The PDK used here is IHP SG13G2 with a modified .lib file: the timing, capacitance and power values were changed, while the .lef, .gds and wire RC files are unchanged. All results below are for the modified .lib, and differ from what the original PDK gives.

**src/rtl/marquee_scroll_ctrl.sv**
```systemverilog
// Marquee rotate-offset sequencer: rotate left/right or bounce with end dwell.
// Latency: one clk_out tick from start/stop/pause/advance to registered outputs.
// Backpressure: none; pause holds offset, state and dwell counter in place.
module marquee_scroll_ctrl #(
    parameter int WIDTH       = 32,
    parameter int WINDOW      = 4,
    parameter int DWELL_TICKS = 4
) (
    input  logic       clk_out,
    input  logic       reset,
    input  logic       start,
    input  logic       stop,
    input  logic       pause,
    input  logic [1:0] mode,
    input  logic [4:0] step,
    output logic [6:0] shift_offset,
    output logic       shift_dir,
    output logic       running,
    output logic       wrap_pulse,
    output logic [2:0] state
);

    typedef enum logic [2:0] {
        IDLE   = 3'd0,
        ROT_L  = 3'd1,
        ROT_R  = 3'd2,
        B_UP   = 3'd3,
        B_TOP  = 3'd4,
        B_DOWN = 3'd5,
        B_BOT  = 3'd6
    } state_t;

    localparam logic [7:0] WIDTH_L  = 8'(WIDTH);
    localparam logic [7:0] LIMIT_L  = 8'(WIDTH - WINDOW);
    localparam logic [6:0] LIMIT_O  = 7'(WIDTH - WINDOW);
    localparam logic [5:0] STEP_MAX = 6'(WIDTH - 1);
    localparam logic [3:0] DWELL_L  = 4'(DWELL_TICKS);

    state_t     state_q, state_d;
    logic [6:0] offset_q, offset_d;
    logic       dir_q, dir_d;
    logic       wrap_q, wrap_d;
    logic [5:0] step_q, step_d;
    logic [3:0] dwell_q, dwell_d;
    logic [5:0] step_san;
    logic [7:0] off_w, step_w, sum_up;

    // Clamp the requested step so a single tick never moves a full word or more.
    always_comb begin
        step_san = {1'b0, step};
        if (step == 5'd0) begin
            step_san = 6'd1;
        end else if ({1'b0, step} > STEP_MAX) begin
            step_san = STEP_MAX;
        end
    end

    assign off_w  = {1'b0, offset_q};
    assign step_w = {2'b00, step_q};
    assign sum_up = off_w + step_w;

    always_comb begin
        state_d  = state_q;
        offset_d = offset_q;
        dir_d    = dir_q;
        wrap_d   = 1'b0;
        step_d   = step_q;
        dwell_d  = dwell_q;

        if (stop) begin
            state_d = IDLE;
        end else if (start) begin
            step_d = step_san;
            case (mode)
                2'b01: begin
                    state_d = ROT_R;
                    dir_d   = 1'b1;
                end
                2'b10: begin
                    state_d = B_UP;
                    dir_d   = 1'b0;
                end
                default: begin
                    state_d = ROT_L;
                    dir_d   = 1'b0;
                end
            endcase
        end else if (!pause) begin
            case (state_q)
                IDLE: ;
                ROT_L: begin
                    if (sum_up >= WIDTH_L) begin
                        offset_d = 7'(sum_up - WIDTH_L);
                        wrap_d   = 1'b1;
                    end else begin
                        offset_d = 7'(sum_up);
                    end
                end
                ROT_R: begin
                    if (off_w < step_w) begin
                        offset_d = 7'(off_w + WIDTH_L - step_w);
                        wrap_d   = 1'b1;
                    end else begin
                        offset_d = 7'(off_w - step_w);
                    end
                end
                B_UP: begin
                    // Also clamps an offset inherited from a rotate run above LIMIT.
                    if (sum_up >= LIMIT_L) begin
                        offset_d = LIMIT_O;
                        wrap_d   = 1'b1;
                        dwell_d  = DWELL_L;
                        state_d  = B_TOP;
                    end else begin
                        offset_d = 7'(sum_up);
                    end
                end
                B_TOP: begin
                    dwell_d = dwell_q - 4'd1;
                    if (dwell_q <= 4'd1) begin
                        dwell_d = 4'd0;
                        state_d = B_DOWN;
                        dir_d   = 1'b1;
                    end
                end
                B_DOWN: begin
                    if (off_w <= step_w) begin
                        offset_d = 7'd0;
                        wrap_d   = 1'b1;
                        dwell_d  = DWELL_L;
                        state_d  = B_BOT;
                    end else begin
                        offset_d = 7'(off_w - step_w);
                    end
                end
                B_BOT: begin
                    dwell_d = dwell_q - 4'd1;
                    if (dwell_q <= 4'd1) begin
                        dwell_d = 4'd0;
                        state_d = B_UP;
                        dir_d   = 1'b0;
                    end
                end
                default: state_d = IDLE;
            endcase
        end
    end

    always_ff @(posedge clk_out or negedge reset) begin
        if (!reset) begin
            state_q  <= IDLE;
            offset_q <= 7'd0;
            dir_q    <= 1'b0;
            wrap_q   <= 1'b0;
            step_q   <= 6'd1;
            dwell_q  <= 4'd0;
        end else begin
            state_q  <= state_d;
            offset_q <= offset_d;
            dir_q    <= dir_d;
            wrap_q   <= wrap_d;
            step_q   <= step_d;
            dwell_q  <= dwell_d;
        end
    end

    assign shift_offset = offset_q;
    assign shift_dir    = dir_q;
    assign wrap_pulse   = wrap_q;
    assign state        = state_q;
    assign running      = (state_q != IDLE);

endmodule

```
**config.mk**
```make
export PLATFORM = ihp-sg13g2
export DESIGN_NAME = marquee_scroll_ctrl
export DESIGN_NICKNAME = d
export VERILOG_FILES = /design/src/rtl/marquee_scroll_ctrl.sv
export SDC_FILE = /design/constraint.sdc
export NUM_CORES = 1
export LEC_CHECK = 0
export BUFFER_PORTS_ARGS = -buffer_cell sg13g2_buf_2
export CAP_MARGIN = 20
export CORE_MARGIN = 25
export CORE_UTILIZATION = 25
export CTS_CLUSTER_SIZE = 7
export DETAILED_ROUTE_END_ITERATION = 10
export GPL_ROUTABILITY_DRIVEN = 0
export LIB_FILES = /design/modified/sg13g2_stdcell_typ_1p20V_25C.lib
export PLACE_DENSITY = 0.51
export SLEW_MARGIN = 20
export SYNTH_ARGS = -nofsm -noshare
export SYNTH_HDL_FRONTEND = slang
export SYNTH_SLANG_ARGS = --single-unit
```
**constraint.sdc**
```tcl
create_clock -name clk_out -period 3 [get_ports clk_out]
set_input_delay 0.3 -clock clk_out [delete_from_list [all_inputs] [get_ports clk_out]]
set_output_delay 0.3 -clock clk_out [all_outputs]
set_load 0.03 [all_outputs]
```
**ihp-sg13g2_excerpts/config.mk**
```make
# Excerpt of ihp-sg13g2/config.mk
# The design's config.mk overrides what is set with ?=.
export DONT_USE_CELLS += \
sg13g2_lgcp_1 \
sg13g2_sighold \
sg13g2_slgcp_1 \
sg13g2_dfrbp_2
export IO_PLACER_V ?= Metal2
export IO_PLACER_H ?= Metal3
export MIN_ROUTING_LAYER    ?= Metal2
export MAX_ROUTING_LAYER    ?= Metal5
```
**ihp-sg13g2_excerpts/tech.lef**
```lef
# Excerpt of ihp-sg13g2/lef/sg13g2_tech.lef
LAYER Metal2
  TYPE ROUTING ;
  DIRECTION VERTICAL ;
  PITCH 0.48 ;
  WIDTH 0.20 ;
END Metal2
LAYER Metal3
  TYPE ROUTING ;
  DIRECTION HORIZONTAL ;
  PITCH 0.42 ;
  WIDTH 0.20 ;
END Metal3
LAYER Metal4
  TYPE ROUTING ;
  DIRECTION VERTICAL ;
  PITCH 0.48 ;
  WIDTH 0.20 ;
END Metal4
LAYER Metal5
  TYPE ROUTING ;
  DIRECTION HORIZONTAL ;
  PITCH 0.42 ;
  WIDTH 0.20 ;
END Metal5
# Excerpt of ihp-sg13g2/lef/sg13g2_stdcell.lef
SITE CoreSite
  CLASS CORE ;
  SIZE 0.48 BY 3.78 ;
END CoreSite
```
**ihp-sg13g2_excerpts/setRC.tcl**
```tcl
# Excerpt of ihp-sg13g2/setRC.tcl
# kohm/um and pF/um, for estimates until the routed wires are extracted.
set_layer_rc -layer Metal2 -resistance 2.53519E-03 -capacitance 1.69121E-04
set_layer_rc -layer Metal3 -resistance 1.54329E-03 -capacitance 1.82832E-04
set_layer_rc -layer Metal4 -resistance 6.31424E-04 -capacitance 1.66454E-04
set_layer_rc -layer Metal5 -resistance 6.84051E-04 -capacitance 8.57431E-05
set_wire_rc -signal -resistance 2.07259E-03 -capacitance 1.73072E-04
set_wire_rc -clock -resistance 2.48603E-03 -capacitance 1.44812E-04
```
**ihp-sg13g2_excerpts/modified/cells.lib**
```liberty
/* modified .lib: these are not the original PDK's values */
/* An excerpt, not the whole library; the values are the modified ones that the flow read. It holds,
   for a selection of cell families, the type with the most instances after synthesis of run 1. It
   also covers part of the worst setup path after layout of run 1. Delay tables are given for some
   arcs of that path, cut to the rows and columns near its slews and loads. Of an arc's conditions,
   only those that set its delay on the path are kept. Further tables are examples, with their first
   few index points only. Other cells, attributes and tables are omitted. */
/* /design/modified/sg13g2_stdcell_typ_1p20V_25C.lib (modified) */
library (sg13g2_stdcell_typ_1p20V_25C) {
  delay_model : table_lookup;
  capacitive_load_unit (1,pf);
  leakage_power_unit : "1pW";
  time_unit : "1ns";
  voltage_unit : "1V";
  nom_voltage : 1.2;
  power_lut_template (POWER_7x7ds1) {
    variable_1 : input_transition_time;
    variable_2 : total_output_net_capacitance;
  }
  lu_table_template (TIMING_DELAY_7x7ds1) {
    variable_1 : input_net_transition;
    variable_2 : total_output_net_capacitance;
  }
  power_lut_template (passive_POWER_7x1ds1) {
    variable_1 : input_transition_time;
  }
  cell (sg13g2_a21oi_1) {
    area : 9.072;
    cell_leakage_power : 151.11;
    pin (Y) {
      direction : "output";
      function : "!((A1*A2)+B1)";
      internal_power () {
        related_pin : "B1";
        rise_power (POWER_7x7ds1) {
          index_1 ("0.0186, 0.0966");
          index_2 ("0.001, 0.0234, 0.039");
          values ( \
            "0.00310874, 0.003729, 0.00367178", \
            "0.00302634, 0.00338401, 0.00345059" \
          );
        }
      }
    }
    pin (A1) {
      direction : "input";
      capacitance : 0.0029235;
    }
    pin (A2) {
      direction : "input";
      capacitance : 0.00295801;
    }
    pin (B1) {
      direction : "input";
      capacitance : 0.00279194;
    }
  }
  cell (sg13g2_a221oi_1) {
    area : 14.5152;
    pin (Y) {
      direction : "output";
      function : "!((A1*A2)+(B1*B2)+C1)";
      timing () {
        related_pin : "B2";
        timing_sense : negative_unate;
        timing_type : combinational;
        when : "(A1 * !A2 * B1 * !C1)";
        cell_rise (TIMING_DELAY_7x7ds1) {
          index_1 ("0.0186, 0.0966");
          index_2 ("0.001, 0.0234, 0.039");
          values ( \
            "0.119143, 0.340659, 0.49301", \
            "0.151256, 0.374725, 0.527445" \
          );
        }
      }
    }
    pin (A1) {
      direction : "input";
      capacitance : 0.00287755;
    }
    pin (A2) {
      direction : "input";
      capacitance : 0.0029124;
    }
    pin (B1) {
      direction : "input";
      capacitance : 0.00283679;
    }
    pin (B2) {
      direction : "input";
      capacitance : 0.00292997;
    }
    pin (C1) {
      direction : "input";
      capacitance : 0.00277022;
    }
  }
  cell (sg13g2_and2_1) {
    area : 9.072;
    cell_leakage_power : 174.765;
    pin (X) {
      direction : "output";
      function : "(A*B)";
      timing () {
        related_pin : "A";
        timing_sense : positive_unate;
        timing_type : combinational;
        cell_rise (TIMING_DELAY_7x7ds1) {
          index_1 ("0.0186, 0.0966");
          index_2 ("0.001, 0.0234");
          values ( \
            "0.0729272, 0.14859", \
            "0.108336, 0.18507" \
          );
        }
      }
    }
    pin (A) {
      direction : "input";
      capacitance : 0.00239001;
    }
    pin (B) {
      direction : "input";
      capacitance : 0.00238395;
    }
  }
  cell (sg13g2_buf_1) {
    area : 7.2576;
    cell_leakage_power : 88.2536;
    pin (X) {
      direction : "output";
      function : "A";
      timing () {
        related_pin : "A";
        timing_sense : positive_unate;
        timing_type : combinational;
        cell_rise (TIMING_DELAY_7x7ds1) {
          index_1 ("0.0186, 0.0966");
          index_2 ("0.001, 0.0234, 0.039, 0.0648");
          values ( \
            "0.0422458, 0.0980178, 0.135057, 0.196196", \
            "0.0705282, 0.126844, 0.163944, 0.224986" \
          );
        }
      }
    }
    pin (A) {
      direction : "input";
      capacitance : 0.00196915;
    }
  }
  cell (sg13g2_dfrbpq_1) {
    area : 48.9888;
    cell_leakage_power : 612.619;
    pin (Q) {
      direction : "output";
      function : "IQ";
      timing () {
        related_pin : "CLK";
        timing_sense : non_unate;
        timing_type : rising_edge;
        cell_rise (TIMING_DELAY_7x7ds1) {
          index_1 ("0.0186, 0.0966");
          index_2 ("0.001, 0.0234");
          values ( \
            "0.171943, 0.243712", \
            "0.213271, 0.285672" \
          );
        }
      }
    }
    pin (CLK) {
      direction : "input";
      capacitance : 0.0034344;
      internal_power () {
        rise_power (passive_POWER_7x1ds1) {
          index_1 ("0.0186, 0.0966, 0.174");
          values ( \
            "0.00950025, 0.00916803, 0.00919073" \
          );
        }
      }
    }
    pin (D) {
      direction : "input";
      capacitance : 0.00176033;
    }
    pin (RESET_B) {
      direction : "input";
      capacitance : 0.00630746;
    }
    ff (IQ,IQN) {
      clear : "RESET_B'";
      clocked_on : "CLK";
      next_state : "D";
    }
  }
  cell (sg13g2_inv_1) {
    area : 5.4432;
    cell_leakage_power : 64.8933;
    pin (Y) {
      direction : "output";
      function : "!(A)";
      timing () {
        related_pin : "A";
        timing_sense : negative_unate;
        timing_type : combinational;
        cell_rise (TIMING_DELAY_7x7ds1) {
          index_1 ("0.0186, 0.0966, 0.174");
          index_2 ("0.001, 0.0234, 0.039");
          values ( \
            "0.0201534, 0.083199, 0.125574", \
            "0.0390367, 0.124831, 0.168895", \
            "0.0484701, 0.157809, 0.207012" \
          );
        }
      }
    }
    pin (A) {
      direction : "input";
      capacitance : 0.00324022;
    }
  }
  cell (sg13g2_mux2_1) {
    area : 18.144;
    cell_leakage_power : 179.827;
    pin (X) {
      direction : "output";
      function : "(!S*A0)+(S*A1)";
      timing () {
        related_pin : "A0";
        timing_sense : positive_unate;
        timing_type : combinational;
        cell_rise (TIMING_DELAY_7x7ds1) {
          index_1 ("0.0186, 0.0966, 0.174");
          index_2 ("0.001, 0.0234, 0.039");
          values ( \
            "0.0832059, 0.157582, 0.204333", \
            "0.120608, 0.195335, 0.242187", \
            "0.14606, 0.221728, 0.26873" \
          );
        }
      }
    }
    pin (A0) {
      direction : "input";
      capacitance : 0.00339227;
    }
    pin (A1) {
      direction : "input";
      capacitance : 0.00351922;
    }
    pin (S) {
      direction : "input";
      capacitance : 0.00616138;
    }
  }
  cell (sg13g2_nand2_1) {
    area : 7.2576;
    cell_leakage_power : 114.556;
    pin (Y) {
      direction : "output";
      function : "!(A*B)";
    }
    pin (A) {
      direction : "input";
      capacitance : 0.0026262;
    }
    pin (B) {
      direction : "input";
      capacitance : 0.00271009;
    }
  }
  cell (sg13g2_nand2b_2) {
    area : 14.5152;
    pin (Y) {
      direction : "output";
      function : "!(!A_N*B)";
      timing () {
        related_pin : "A_N";
        timing_sense : positive_unate;
        timing_type : combinational;
        cell_fall (TIMING_DELAY_7x7ds1) {
          index_1 ("0.0186, 0.0966, 0.174");
          index_2 ("0.001, 0.0468");
          values ( \
            "0.0791608, 0.176939", \
            "0.115044, 0.213033", \
            "0.139627, 0.238822" \
          );
        }
      }
    }
    pin (A_N) {
      direction : "input";
      capacitance : 0.00200171;
    }
    pin (B) {
      direction : "input";
      capacitance : 0.00511025;
    }
  }
  cell (sg13g2_nor2_1) {
    area : 7.2576;
    cell_leakage_power : 53.9003;
    pin (Y) {
      direction : "output";
      function : "!(A+B)";
      timing () {
        related_pin : "B";
        timing_sense : negative_unate;
        timing_type : combinational;
        cell_fall (TIMING_DELAY_7x7ds1) {
          index_1 ("0.0186, 0.0966");
          index_2 ("0.001, 0.0234");
          values ( \
            "0.0210612, 0.070791", \
            "0.0414686, 0.11499" \
          );
        }
      }
    }
    pin (A) {
      direction : "input";
      capacitance : 0.00288865;
    }
    pin (B) {
      direction : "input";
      capacitance : 0.00277311;
    }
  }
  cell (sg13g2_o21ai_1) {
    area : 9.072;
    cell_leakage_power : 153.234;
    pin (Y) {
      direction : "output";
      function : "!((A1+A2)*B1)";
      timing () {
        related_pin : "A2";
        timing_sense : negative_unate;
        timing_type : combinational;
        cell_fall (TIMING_DELAY_7x7ds1) {
          index_1 ("0.0186, 0.0966");
          index_2 ("0.001, 0.0234, 0.039");
          values ( \
            "0.033424, 0.113622, 0.168181", \
            "0.0531808, 0.14343, 0.198693" \
          );
        }
      }
      internal_power () {
        related_pin : "B1";
        rise_power (POWER_7x7ds1) {
          index_1 ("0.0186, 0.0966, 0.174");
          index_2 ("0.001, 0.0234, 0.039");
          values ( \
            "0.00220946, 0.00287948, 0.00286953", \
            "0.00200937, 0.00257155, 0.00262239", \
            "0.00220282, 0.00238282, 0.00256072" \
          );
        }
      }
    }
    pin (A1) {
      direction : "input";
      capacitance : 0.00330412;
    }
    pin (A2) {
      direction : "input";
      capacitance : 0.00327379;
    }
    pin (B1) {
      direction : "input";
      capacitance : 0.00314544;
    }
  }
  cell (sg13g2_or2_1) {
    area : 9.072;
    cell_leakage_power : 80.4265;
    pin (X) {
      direction : "output";
      function : "(A+B)";
      timing () {
        related_pin : "A";
        timing_sense : positive_unate;
        timing_type : combinational;
        cell_rise (TIMING_DELAY_7x7ds1) {
          index_1 ("0.0186, 0.0966");
          index_2 ("0.001, 0.0234, 0.039");
          values ( \
            "0.0434024, 0.0942026, 0.127646", \
            "0.0720184, 0.123222, 0.156706" \
          );
        }
      }
    }
    pin (A) {
      direction : "input";
      capacitance : 0.00301187;
    }
    pin (B) {
      direction : "input";
      capacitance : 0.00280249;
    }
  }
  cell (sg13g2_xnor2_1) {
    area : 14.5152;
    cell_leakage_power : 214.244;
    pin (Y) {
      direction : "output";
      function : "!(A^B)";
      timing () {
        related_pin : "A";
        timing_sense : non_unate;
        timing_type : combinational;
        cell_rise (TIMING_DELAY_7x7ds1) {
          index_1 ("0.0186, 0.0966, 0.174");
          index_2 ("0.001, 0.0234");
          values ( \
            "0.0533082, 0.182687", \
            "0.080299, 0.214211", \
            "0.0970663, 0.24144" \
          );
        }
      }
    }
    pin (A) {
      direction : "input";
      capacitance : 0.00556557;
    }
    pin (B) {
      direction : "input";
      capacitance : 0.00503743;
    }
  }
}
```
The following results are with the modified .lib, not the original.
# Use of the excerpt's cells after synthesis of run 1
# synth_cell_usage
lib_cell	count	total_area_um2
a21oi_1	30	272.2
dfrbpq_1	21	1028.8
o21ai_1	19	172.4
nand2_1	19	137.9
nor2_1	19	137.9
inv_1	10	54.4
xnor2_1	9	130.6
and2_1	8	72.6
buf_1	7	50.8
mux2_1	6	108.9
a221oi_1	5	72.6
or2_1	5	45.4
nand2b_2	2	29.0
other types (17)	77	888.9
all cells	237	3202.2

# Slew, load and delay along the final worst setup path of run 1
# With extracted wires. A load is pins plus wire; the timer also models wire resistance, so a delay can differ from the table's value at that load.
# layout_launch
path_kind	reg-to-reg
launch_clk_at_ns	0.1573
# layout_arcs
lib_cell	pins	edge_in_out	input_wire_delay_ns	in_slew_ns	fanout	output_load_pF	arc_delay_ns	t_out_ns
dfrbpq_1	CLK -> Q	rise -> rise	0.0000	0.0399	4	0.0117	0.2177	0.3750
buf_1	A -> X	rise -> rise	0.0000	0.0623	6	0.0247	0.1170	0.4920
nor2_1	B -> Y	rise -> fall	0.0004	0.0908	2	0.0069	0.0588	0.5512
o21ai_1	A1 -> Y	fall -> rise	0.0000	0.0573	7	0.0265	0.2216	0.7728
a21o_1	A1 -> X	rise -> rise	0.0002	0.2423	1	0.0046	0.1890	0.9620
o21ai_1	A2 -> Y	rise -> fall	0.0000	0.0438	1	0.0039	0.0507	1.0127
a221oi_1	A1 -> Y	fall -> rise	0.0000	0.0463	3	0.0122	0.2416	1.2544
a22oi_1	B2 -> Y	rise -> fall	0.0002	0.2372	2	0.0085	0.1457	1.4002
nand2b_2	A_N -> Y	fall -> fall	0.0001	0.1222	5	0.0243	0.1730	1.5733
a221oi_1	B2 -> Y	fall -> rise	0.0005	0.0903	1	0.0026	0.1646	1.7384
# layout_capture
t_arrival_ns	1.7384
required_ns	3.0053
path_slack_ns	1.2669

The following results are with the modified .lib, not the original.
==> metrics, run 1 <==
outcome=finished clean; synthesis warning total=1; cell area power density=328 nW/um^2; arrival time reported for the critical path endpoint=1.74 ns; Post-Route WL=6.82 mm; Top delay family on crit path=compound AO/OA/AOI/OAI gates; Final Instance Area=3440 sq um; Critical Path, Cell by Cell=buf_1 -> nor2_1 -> o21ai_1 -> a21o_1 -> o21ai_1 -> a221oi_1 -> a22oi_1 -> nand2b_2 -> a221oi_1; count of state elements after synthesis=21; instance count of the mapped netlist=237; number of buffers on the longest clock path=2; Seq pwr share=37.5%; boundary pin count=25; worst max-slew margin expressed relative to the limit=87.6%; total gr overflow=0; wire length of the first global-routing pass=10.7 mm; Clock power frac=17.3%; Util after Layout=28.0%; Tcrit/Tclk final=57.8%; leak pwr=716 nW; Setup violations, final=0; post-detailed-placement cell area=3330 sq um; Hold/Removal Path Class=input pin to register; DPL Wire Length=5.38 mm; summed negative setup slack over all endpoints=0 ns; Mapped Area=3200 sq um; tap cell instance count=0; final-report max-slew violation count=0; core box area=12300 sq um; insertion delay to the later sink of the worst-skew pair=0.17 ns; TritonCTS clock tree=done; max-cap violations=0; Peak VDD IR=1.92 mV; nets@finish=277; Synthesized Nets=249; Tot GR Track Use=3.55%; register area share after synthesis=32.1%; Final Skew=0.00837 ns; number of iterations in the first detailed-routing pass=4; CTS Buf Count=5; critical path fanouts, max=7; CP startpoint kind=register; post-cts repair resize count=0; Slowest-stage cell, CP=sg13g2_a221oi_1; number of buffer and inverter instances along the worst setup path=1; Clock Sinks=21; combinational share of power=45.2%; Highest Clock Rate=0.577 GHz; pins over their fanout limit=0; number of vias per cell after detailed routing=6.35; synthesis-to-finish area growth=7.48%; largest net degree at the start of global routing=9; unrepaired setup endpoints after global routing=false; Die Height=163 microns; clock root buffer=sg13g2_buf_4; design internal power=0.000744 W; data required time of the worst path=3.01 ns; post-cts hold buffer count=0; worst-case hold slack=0.294 ns; antenna fix cells=0; post-detailed-route DRC marker count=0; Worst Path Class, Setup=register to register; DRC marker count from the first detailed-route iteration=91; peak per-stage delay on the critical path=0.24 ns; x dimension of the die=163 microns; number of H-tree branching levels=2; post-detailed-route wirelength per cell=25.6 microns; share of total power consumed by net switching=34.0%; clock-pin slew of the registers on the worst-case setup and hold paths=0.04 ns; kind of end point of the critical path=register; share of cells above drive strength 1=13.9%; synthesized area per cell=13.5 sq um; number of fill cells in the layout=866; # port buffers=24; via count of the routed design=1690; floorplan die area=26600 sq um; minimum clock period after layout=1.73 ns; setup fix buffers added after clock tree synthesis=0; antenna violations before repair=0; Initial Utilization=26.0%; number of cell rows=29; Routed Antenna Nets=0; Synth cell types=30; power spent charging and discharging nets=0.000384 W; Worst-Margin Slew=0.311 ns; vias in the first global route=1710; final hold violation count=0
==> metal layers <==
metal,track usage (%),routed length (microns),vias up
Metal2,8.17,3330,773
Metal3,6.23,3360,25
Metal5,0,0,-
Metal4,0,132,0
Metal1,-,-,892
==> cells in the mapped netlist <==
library cell,instances,area [sq um]
sg13g2_a21oi_1,30,272
sg13g2_dfrbpq_1,21,1030
sg13g2_nand2_1,19,138
sg13g2_nor2_1,19,138
sg13g2_o21ai_1,19,172
sg13g2_nor2b_1,16,145
sg13g2_inv_1,10,54.4
sg13g2_nand2b_1,9,81.6
sg13g2_xnor2_1,9,131
sg13g2_a21o_1,8,102
sg13g2_and2_1,8,72.6
sg13g2_buf_1,7,50.8
sg13g2_mux2_1,6,109
sg13g2_nor3_1,6,54.4
sg13g2_a221oi_1,5,72.6
sg13g2_a22oi_1,5,54.2
sg13g2_nand3_1,5,45.4
sg13g2_or2_1,5,45.4
sg13g2_buf_8,4,94.3
sg13g2_nand3b_1,4,50.8
sg13g2_nor4_1,4,43.5
sg13g2_or3_1,4,50.8
sg13g2_xor2_1,4,58.1
sg13g2_nand2b_2,2,29.0
sg13g2_or2_2,2,21.8
sg13g2_or4_1,2,29.0
sg13g2_and3_1,1,12.7
sg13g2_buf_4,1,14.5
sg13g2_mux2_2,1,20.0
sg13g2_nand4_1,1,10.9
==> sequential cells by signal (all words and copies together) (netlist names) <==
signal	count
dwell_q	4
state	3
shift_dir	1
step_q	5
wrap_pulse	1
shift_offset	7
==> final timing paths <==
kind / from / end / slack [ns] / cells after the start
max in group asynchronous: reset / shift_offset[1]$_DFFE_PN0P_ / 2.11 / 3
min: stop / state[0]$_DFFE_PN0P_ / 0.29 / 2
min in group asynchronous: reset / shift_offset[6]$_DFFE_PN0P_ / 0.39 / 1
max: shift_offset[1]$_DFFE_PN0P_ / state[0]$_DFFE_PN0P_ / 1.27 / 9
min reg2reg: dwell_q[3]$_DFFE_PN0P_ / dwell_q[3]$_DFFE_PN0P_ / 0.33 / 2
max reg2reg: shift_offset[1]$_DFFE_PN0P_ / state[0]$_DFFE_PN0P_ / 1.27 / 9
==> layout by cell type, fill, tap and decap left out <==
cell type        Yosys  routed
sg13g2_a21o_1        8       8
sg13g2_nor2b_1      16      16
sg13g2_nor4_1        4       4
sg13g2_inv_1        10      10
sg13g2_a22oi_1       5       5
sg13g2_and2_1        8       8
sg13g2_or2_1         5       5
sg13g2_nor3_1        6       6
sg13g2_dfrbpq_1     21      21
sg13g2_nand3b_1      4       4
sg13g2_buf_1         7       9
sg13g2_nand3_1       5       5
sg13g2_or4_1         2       2
sg13g2_buf_2         0      24
sg13g2_mux2_2        1       1
sg13g2_nand4_1       1       1
sg13g2_and3_1        1       1
sg13g2_xnor2_1       9       9
sg13g2_o21ai_1      19      19
sg13g2_nor2_1       19      19
sg13g2_nand2_1      19      19
sg13g2_mux2_1        6       6
sg13g2_xor2_1        4       4
sg13g2_a221oi_1      5       5
sg13g2_nand2b_2      2       2
sg13g2_buf_4         1       8
sg13g2_a21oi_1      30      30
sg13g2_or3_1         4       4
sg13g2_nand2b_1      9       9
sg13g2_or2_2         2       2
==> logic make-up after synthesis <==
logic type,after synthesis,synth area share [%]
compound gates,67,21.0
xor+xnor,13,5.89
buf+inv,22,6.69
flops,21,32.1
mux,7,4.02
simple gates,107,30.3
==> power by group through the flow <==
stage	logic, W	registers [W]	clock network (W)
after floorplan	0.000401	0.000442	0
after global placement	0.000511	0.000426	0
after detailed placement	0.000510	0.000428	0
after CTS	0.000513	0.000423	0.000204
after global routing	0.000561	0.000431	0.000217
final	0.000511	0.000424	0.000195
==> stage by stage <==
stage               power (W)  worst slack (ns)  cells
detailed placement   0.000937              1.28    258
global placement     0.000938              1.33    258
CTS                   0.00114              1.27    266
global route          0.00121              1.07    266
finish                0.00113              1.27    266
floorplan            0.000843              1.44    237
==> final cells by class <==
cell class | count | area [sq um] | share of cell area [%]
Sequential cell | 21 | 1030 | 29.9
Multi-Input combinational cell | 194 | 1960 | 56.9
Inverter | 10 | 54.4 | 1.58
Timing Repair Buffer | 33 | 283 | 8.22
Clock buffer | 8 | 116 | 3.37
Note: power is estimated with default switching activity, not from simulation.
==> inputs of run 2 (changes only) <==
--- a/config.mk
+++ b/config.mk
@@ -13,7 +13,7 @@
 export DETAILED_ROUTE_END_ITERATION = 10
 export GPL_ROUTABILITY_DRIVEN = 0
 export LIB_FILES = /design/modified/sg13g2_stdcell_typ_1p20V_25C.lib
-export PLACE_DENSITY = 0.51
+export PLACE_DENSITY = 0.53
 export SLEW_MARGIN = 20
 export SYNTH_ARGS = -nofsm -noshare
 export SYNTH_HDL_FRONTEND = slang
==> constraint.sdc (replaced) <==
create_clock -name clk_out -period 1.5 [get_ports clk_out]
set_input_delay 0.15 -clock clk_out [delete_from_list [all_inputs] [get_ports clk_out]]
set_output_delay 0.15 -clock clk_out [all_outputs]
set_load 0.03 [all_outputs]
The following results are with the modified .lib, not the original.
==> metrics, run 2 (same netlist as run 1, synthesis figures left out) <==
outcome=finished clean; cell area power density=635 nW/um^2; DPL Wire Length=5.80 mm; critical path fanouts, max=4; post-detailed-placement cell area=3680 sq um; wire length of the first global-routing pass=11.6 mm; number of H-tree branching levels=2; Worst-Margin Slew=0.286 ns; most frequent cells in the layout=sg13g2_buf_1 (58), sg13g2_buf_2 (28), sg13g2_a21oi_1 (25); max-cap violations=0; share of cells above drive strength 1=16.6%; flip-flop count of the largest register, all copies and words added=7; data required time of the worst path=1.50 ns; number of cell rows=29; minimum clock period after layout=1.48 ns; number of vias per cell after detailed routing=5.86; final-report max-slew violation count=0; total gr overflow=0; Die Height=163 microns; number of buffer and inverter instances along the worst setup path=0; number of buffers on the longest clock path=2; via count of the routed design=1869; Util after Layout=31.5%; CP startpoint kind=register; core box area=12300 sq um; Final Skew=0.00820 ns; Tcrit/Tclk final=98.7%; antenna fix cells=0; Setup violations, final=0; unrepaired setup endpoints after global routing=true; number of iterations in the first detailed-routing pass=4; floorplan die area=26600 sq um; origin of the critical flop-to-flop path=step_q[0]$_DFFE_PN1P_; Routed Antenna Nets=0; antenna violations before repair=0; synthesis-to-finish area growth=21.2%; # port buffers=24; post-detailed-route DRC marker count=0; nets@finish=330; min setup slack post-route=0.0193 ns; leak pwr=674 nW; worst hold start=stop; launch point of the worst path=step_q[0]$_DFFE_PN1P_; post-detailed-route wirelength per cell=22.2 microns; kind of end point of the critical path=register; Critical Path, Cell by Cell=nand2b_2 -> o21ai_1 -> a21o_1 -> o21ai_1 -> a221oi_1 -> a22oi_1 -> nand2b_2 -> a221oi_1; Clock Sinks=21; peak per-stage delay on the critical path=0.22 ns; final hold violation count=0; worst max-slew margin expressed relative to the limit=88.6%; Tot GR Track Use=3.75%; Post-Route WL=7.09 mm; arrival time reported for the critical path endpoint=1.48 ns; Slowest-stage cell, CP=sg13g2_a221oi_1; Register Area=1040 sq um; clock-pin slew of the registers on the worst-case setup and hold paths=0.04 ns; x dimension of the die=163 microns; Worst Path Class, Setup=register to register; number of fill cells in the layout=880; TritonCTS clock tree=done; largest net degree at the start of global routing=9; CTS Buf Count=5; most common cell after layout, fill and taps aside=sg13g2_buf_1; pins over their fanout limit=0; Multi-input gate area=2000 sq um; boundary pin count=25; Final Instance Area=3880 sq um; Peak VDD IR=4.25 mV; Hold/Removal Path Class=input pin to register; Highest Clock Rate=0.675 GHz; Worst Setup Slack post-DPL=-0.0108 ns; DRC marker count from the first detailed-route iteration=98; insertion delay to the later sink of the worst-skew pair=0.17 ns; vias in the first global route=1926; Top delay family on crit path=compound AO/OA/AOI/OAI gates; tap cell instance count=0; Initial Utilization=26.0%; clock root buffer=sg13g2_buf_4
run 2: metrics by stage:
step	total power [W]	hold WS (ns)	std cells	TNS [ns]
finish	0.00246	0.152	319	0
detailed placement	0.00201	0.313	305	-0.0108
global route	0.00264	0.147	319	-0.650
global placement	0.00200	0.307	305	0
floorplan	0.00169	0.213	237	0
CTS	0.00242	0.139	314	0
run 2: path summary, 6_finish.rpt:
path | slack [ns] | end | cells past startpoint
setup reg to reg | 0.02 | state[0]$_DFFE_PN0P_ | 8
setup / recovery | 0.02 | state[0]$_DFFE_PN0P_ | 8
min in group asynchronous | 0.22 | wrap_pulse$_DFF_PN0_ | 1
hold / removal | 0.15 | state[0]$_DFFE_PN0P_ | 2
max in group asynchronous | 1.02 | shift_offset[0]$_DFFE_PN0P_ | 2
hold reg to reg | 0.35 | dwell_q[3]$_DFFE_PN0P_ | 2
run 2: where the power goes:
part / internal, W / switching [W]
Clock: 0.000228 / 0.000161
Combinational: 0.000637 / 0.000596
Sequential: 0.000770 / 0.0000713
Total: 0.00164 / 0.000829
run 2: worst reg2reg max path: cells and delay by family, from the launching register on:
family / cells / stage delay [ns]
DFF: 1 / 0.21
and+or+nand+nor: 2 / 0.25
AOI/OAI and AO/OA: 6 / 0.87
run 2: area by class of cell:
class                      count  share of cell area (%)
multi-input combinational    194                    51.4
sequential                    21                    26.8
timing repair buffer          86                    17.4
clock buffer                   8                    2.99
inverter                      10                    1.40
run 2: per-layer routing:
layer / part of all wire [%] / up-vias / global-route usage [%] / wire, microns
Metal1: - / 1004 / - / -
Metal2: 51 / 843 / 8.75 / 3580
Metal3: 48 / 22 / 6.47 / 3430
Metal4: 1.2 / 0 / 0.0172 / 82
Metal5: 0 / - / 0 / 0
run 2: timing repair:
action	in CTS	in global routing
resized for setup	0	11
pin swaps	1	8
hold buffers	0	0
setup buffers	1	5
setup endpoints to repair	3	13
gates cloned	0	0
==> inputs of run 3 (changes only) <==
--- a/config.mk
+++ b/config.mk
@@ -7,13 +7,15 @@
 export LEC_CHECK = 0
 export BUFFER_PORTS_ARGS = -buffer_cell sg13g2_buf_2
 export CAP_MARGIN = 20
+export CELL_PAD_IN_SITES_DETAIL_PLACEMENT = 0
+export CELL_PAD_IN_SITES_GLOBAL_PLACEMENT = 1
 export CORE_MARGIN = 25
 export CORE_UTILIZATION = 25
 export CTS_CLUSTER_SIZE = 7
 export DETAILED_ROUTE_END_ITERATION = 10
 export GPL_ROUTABILITY_DRIVEN = 0
 export LIB_FILES = /design/modified/sg13g2_stdcell_typ_1p20V_25C.lib
-export PLACE_DENSITY = 0.53
+export PLACE_DENSITY = 0.62
 export SLEW_MARGIN = 20
 export SYNTH_ARGS = -nofsm -noshare
 export SYNTH_HDL_FRONTEND = slang
The following results are with the modified .lib, not the original.
==> metrics, run 3 (same netlist as run 1, synthesis figures left out) <==
outcome=finished clean; Seq pwr share=34.5%; wire length of the first global-routing pass=11.1 mm; TritonCTS clock tree=done; largest net degree at the start of global routing=9; critical path fanouts, max=4; nets@finish=328; Die Height=163 microns; leak pwr=684 nW; number of cell rows=29; Setup violations, final=0; Worst Setup Slack post-DPL=0.0361 ns; number of vias per cell after detailed routing=5.83; power spent charging and discharging nets=0.000816 W; Final Instance Area=3860 sq um; tap cell instance count=0; post-detailed-route wirelength per cell=22.7 microns; min setup slack post-route=0.0724 ns; CP startpoint kind=register; # port buffers=24; max-cap violations=0; data required time of the worst path=1.52 ns; Clock power frac=15.9%; Worst Path Class, Setup=register to register; Hold/Removal Path Class=input pin to register; post-detailed-placement cell area=3660 sq um; Final Skew=0.00406 ns; Peak VDD IR=5.97 mV; Initial Utilization=26.0%; kind of end point of the critical path=register; final hold violation count=0; combinational share of power=49.6%; design internal power=0.00163 W; most common cell after layout, fill and taps aside=sg13g2_buf_1; Highest Clock Rate=0.700 GHz; antenna fix cells=0; post-detailed-route DRC marker count=0; number of H-tree branching levels=2; Util after Layout=31.3%; unrepaired setup endpoints after global routing=true; flip-flop count of the largest register, all copies and words added=7; Slowest-stage cell, CP=sg13g2_dfrbpq_1; share of cells above drive strength 1=17.7%; number of iterations in the first detailed-routing pass=4; share of total power consumed by net switching=33.3%; arrival time reported for the critical path endpoint=1.45 ns; total gr overflow=0; Post-Route WL=7.20 mm; synthesis-to-finish area growth=20.4%; worst max-slew margin expressed relative to the limit=88.1%; vias in the first global route=1898; DPL Wire Length=5.84 mm; insertion delay to the later sink of the worst-skew pair=0.16 ns; Tcrit/Tclk final=95.2%; Clock Sinks=21; via count of the routed design=1849; floorplan die area=26600 sq um; DRC marker count from the first detailed-route iteration=126; Worst-Margin Slew=0.298 ns; final-report max-slew violation count=0; Routed Antenna Nets=0; Critical Path, Cell by Cell=nand2b_2 -> o21ai_1 -> a21o_1 -> o21ai_1 -> a221oi_1 -> a22oi_1 -> nand2b_2 -> buf_2 -> a22oi_1; most frequent cells in the layout=sg13g2_buf_1 (52), sg13g2_buf_2 (32), sg13g2_a21oi_1 (28); cell area power density=635 nW/um^2; number of buffer and inverter instances along the worst setup path=1; CTS Buf Count=5; minimum clock period after layout=1.43 ns; boundary pin count=25; Top delay family on crit path=compound AO/OA/AOI/OAI gates; peak per-stage delay on the critical path=0.20 ns; number of buffers on the longest clock path=2; clock-pin slew of the registers on the worst-case setup and hold paths=0.04 ns; core box area=12300 sq um; clock root buffer=sg13g2_buf_4; post-cts hold buffer count=0; antenna violations before repair=0; worst-case hold slack=0.136 ns; summed negative setup slack over all endpoints=0 ns; Tot GR Track Use=3.69%; x dimension of the die=163 microns; pins over their fanout limit=0
[run 3: repair_timing]
item                       CTS  global route
setup buffers                0             7
setup endpoints to repair    0            12
gates resized for setup      0            11
[run 3: worst paths after layout]
path                                   startpoint  slack, ns  cells past startpoint                     end
max reg2reg                 step_q[0]$_DFFE_PN1P_       0.07                      9  dwell_q[0]$_DFFE_PN0P_
min in group asynchronous                   reset       0.24                      1   shift_dir$_DFFE_PN0P_
min                                          stop       0.14                      2    state[0]$_DFFE_PN0P_
max in group asynchronous                   reset       0.98                      2   step_q[0]$_DFFE_PN1P_
max                         step_q[0]$_DFFE_PN1P_       0.07                      9  dwell_q[0]$_DFFE_PN0P_
min reg2reg                dwell_q[3]$_DFFE_PN0P_       0.33                      2  dwell_q[3]$_DFFE_PN0P_
[run 3: per-layer routing]
layer	vias to the layer above	track usage (%)	wire length, microns
Metal5	-	0	0
Metal4	0	0	129
Metal3	33	6.60	3580
Metal2	819	8.34	3490
Metal1	997	-	-
[run 3: worst register-to-register path, stage by stage (launching register included)]
cell             delay (ns)
sg13g2_dfrbpq_1        0.20
sg13g2_nand2b_2        0.11
sg13g2_o21ai_1         0.13
sg13g2_a21o_1          0.15
sg13g2_o21ai_1         0.06
sg13g2_a221oi_1        0.19
sg13g2_a22oi_1         0.12
sg13g2_nand2b_2        0.16
sg13g2_buf_2           0.09
sg13g2_a22oi_1         0.07
[run 3: final cells by class]
cell class	instances	area (sq um)
Timing Repair Buffer	84	668
Fill cell	861	8460
Clock buffer	8	116
Inverter	10	54.4
Sequential cell	21	1040
Multi-Input combinational cell	194	1980
[run 3: power groups by stage]
stage	logic (W)	clock network (W)	registers, W
after detailed placement	0.00115	0	0.000857
after global placement	0.00116	0	0.000855
after CTS	0.00116	0.000400	0.000848
after floorplan	0.000802	0	0.000890
after global routing	0.00134	0.000423	0.000855
final	0.00122	0.000389	0.000845
[run 3: metrics by stage]
step	instances	total power, W
2_1_floorplan	237	0.00169
3_3_place_gp	302	0.00201
3_5_place_dp	302	0.00201
4_1_cts	310	0.00241
5_1_grt	317	0.00262
6_report	317	0.00245
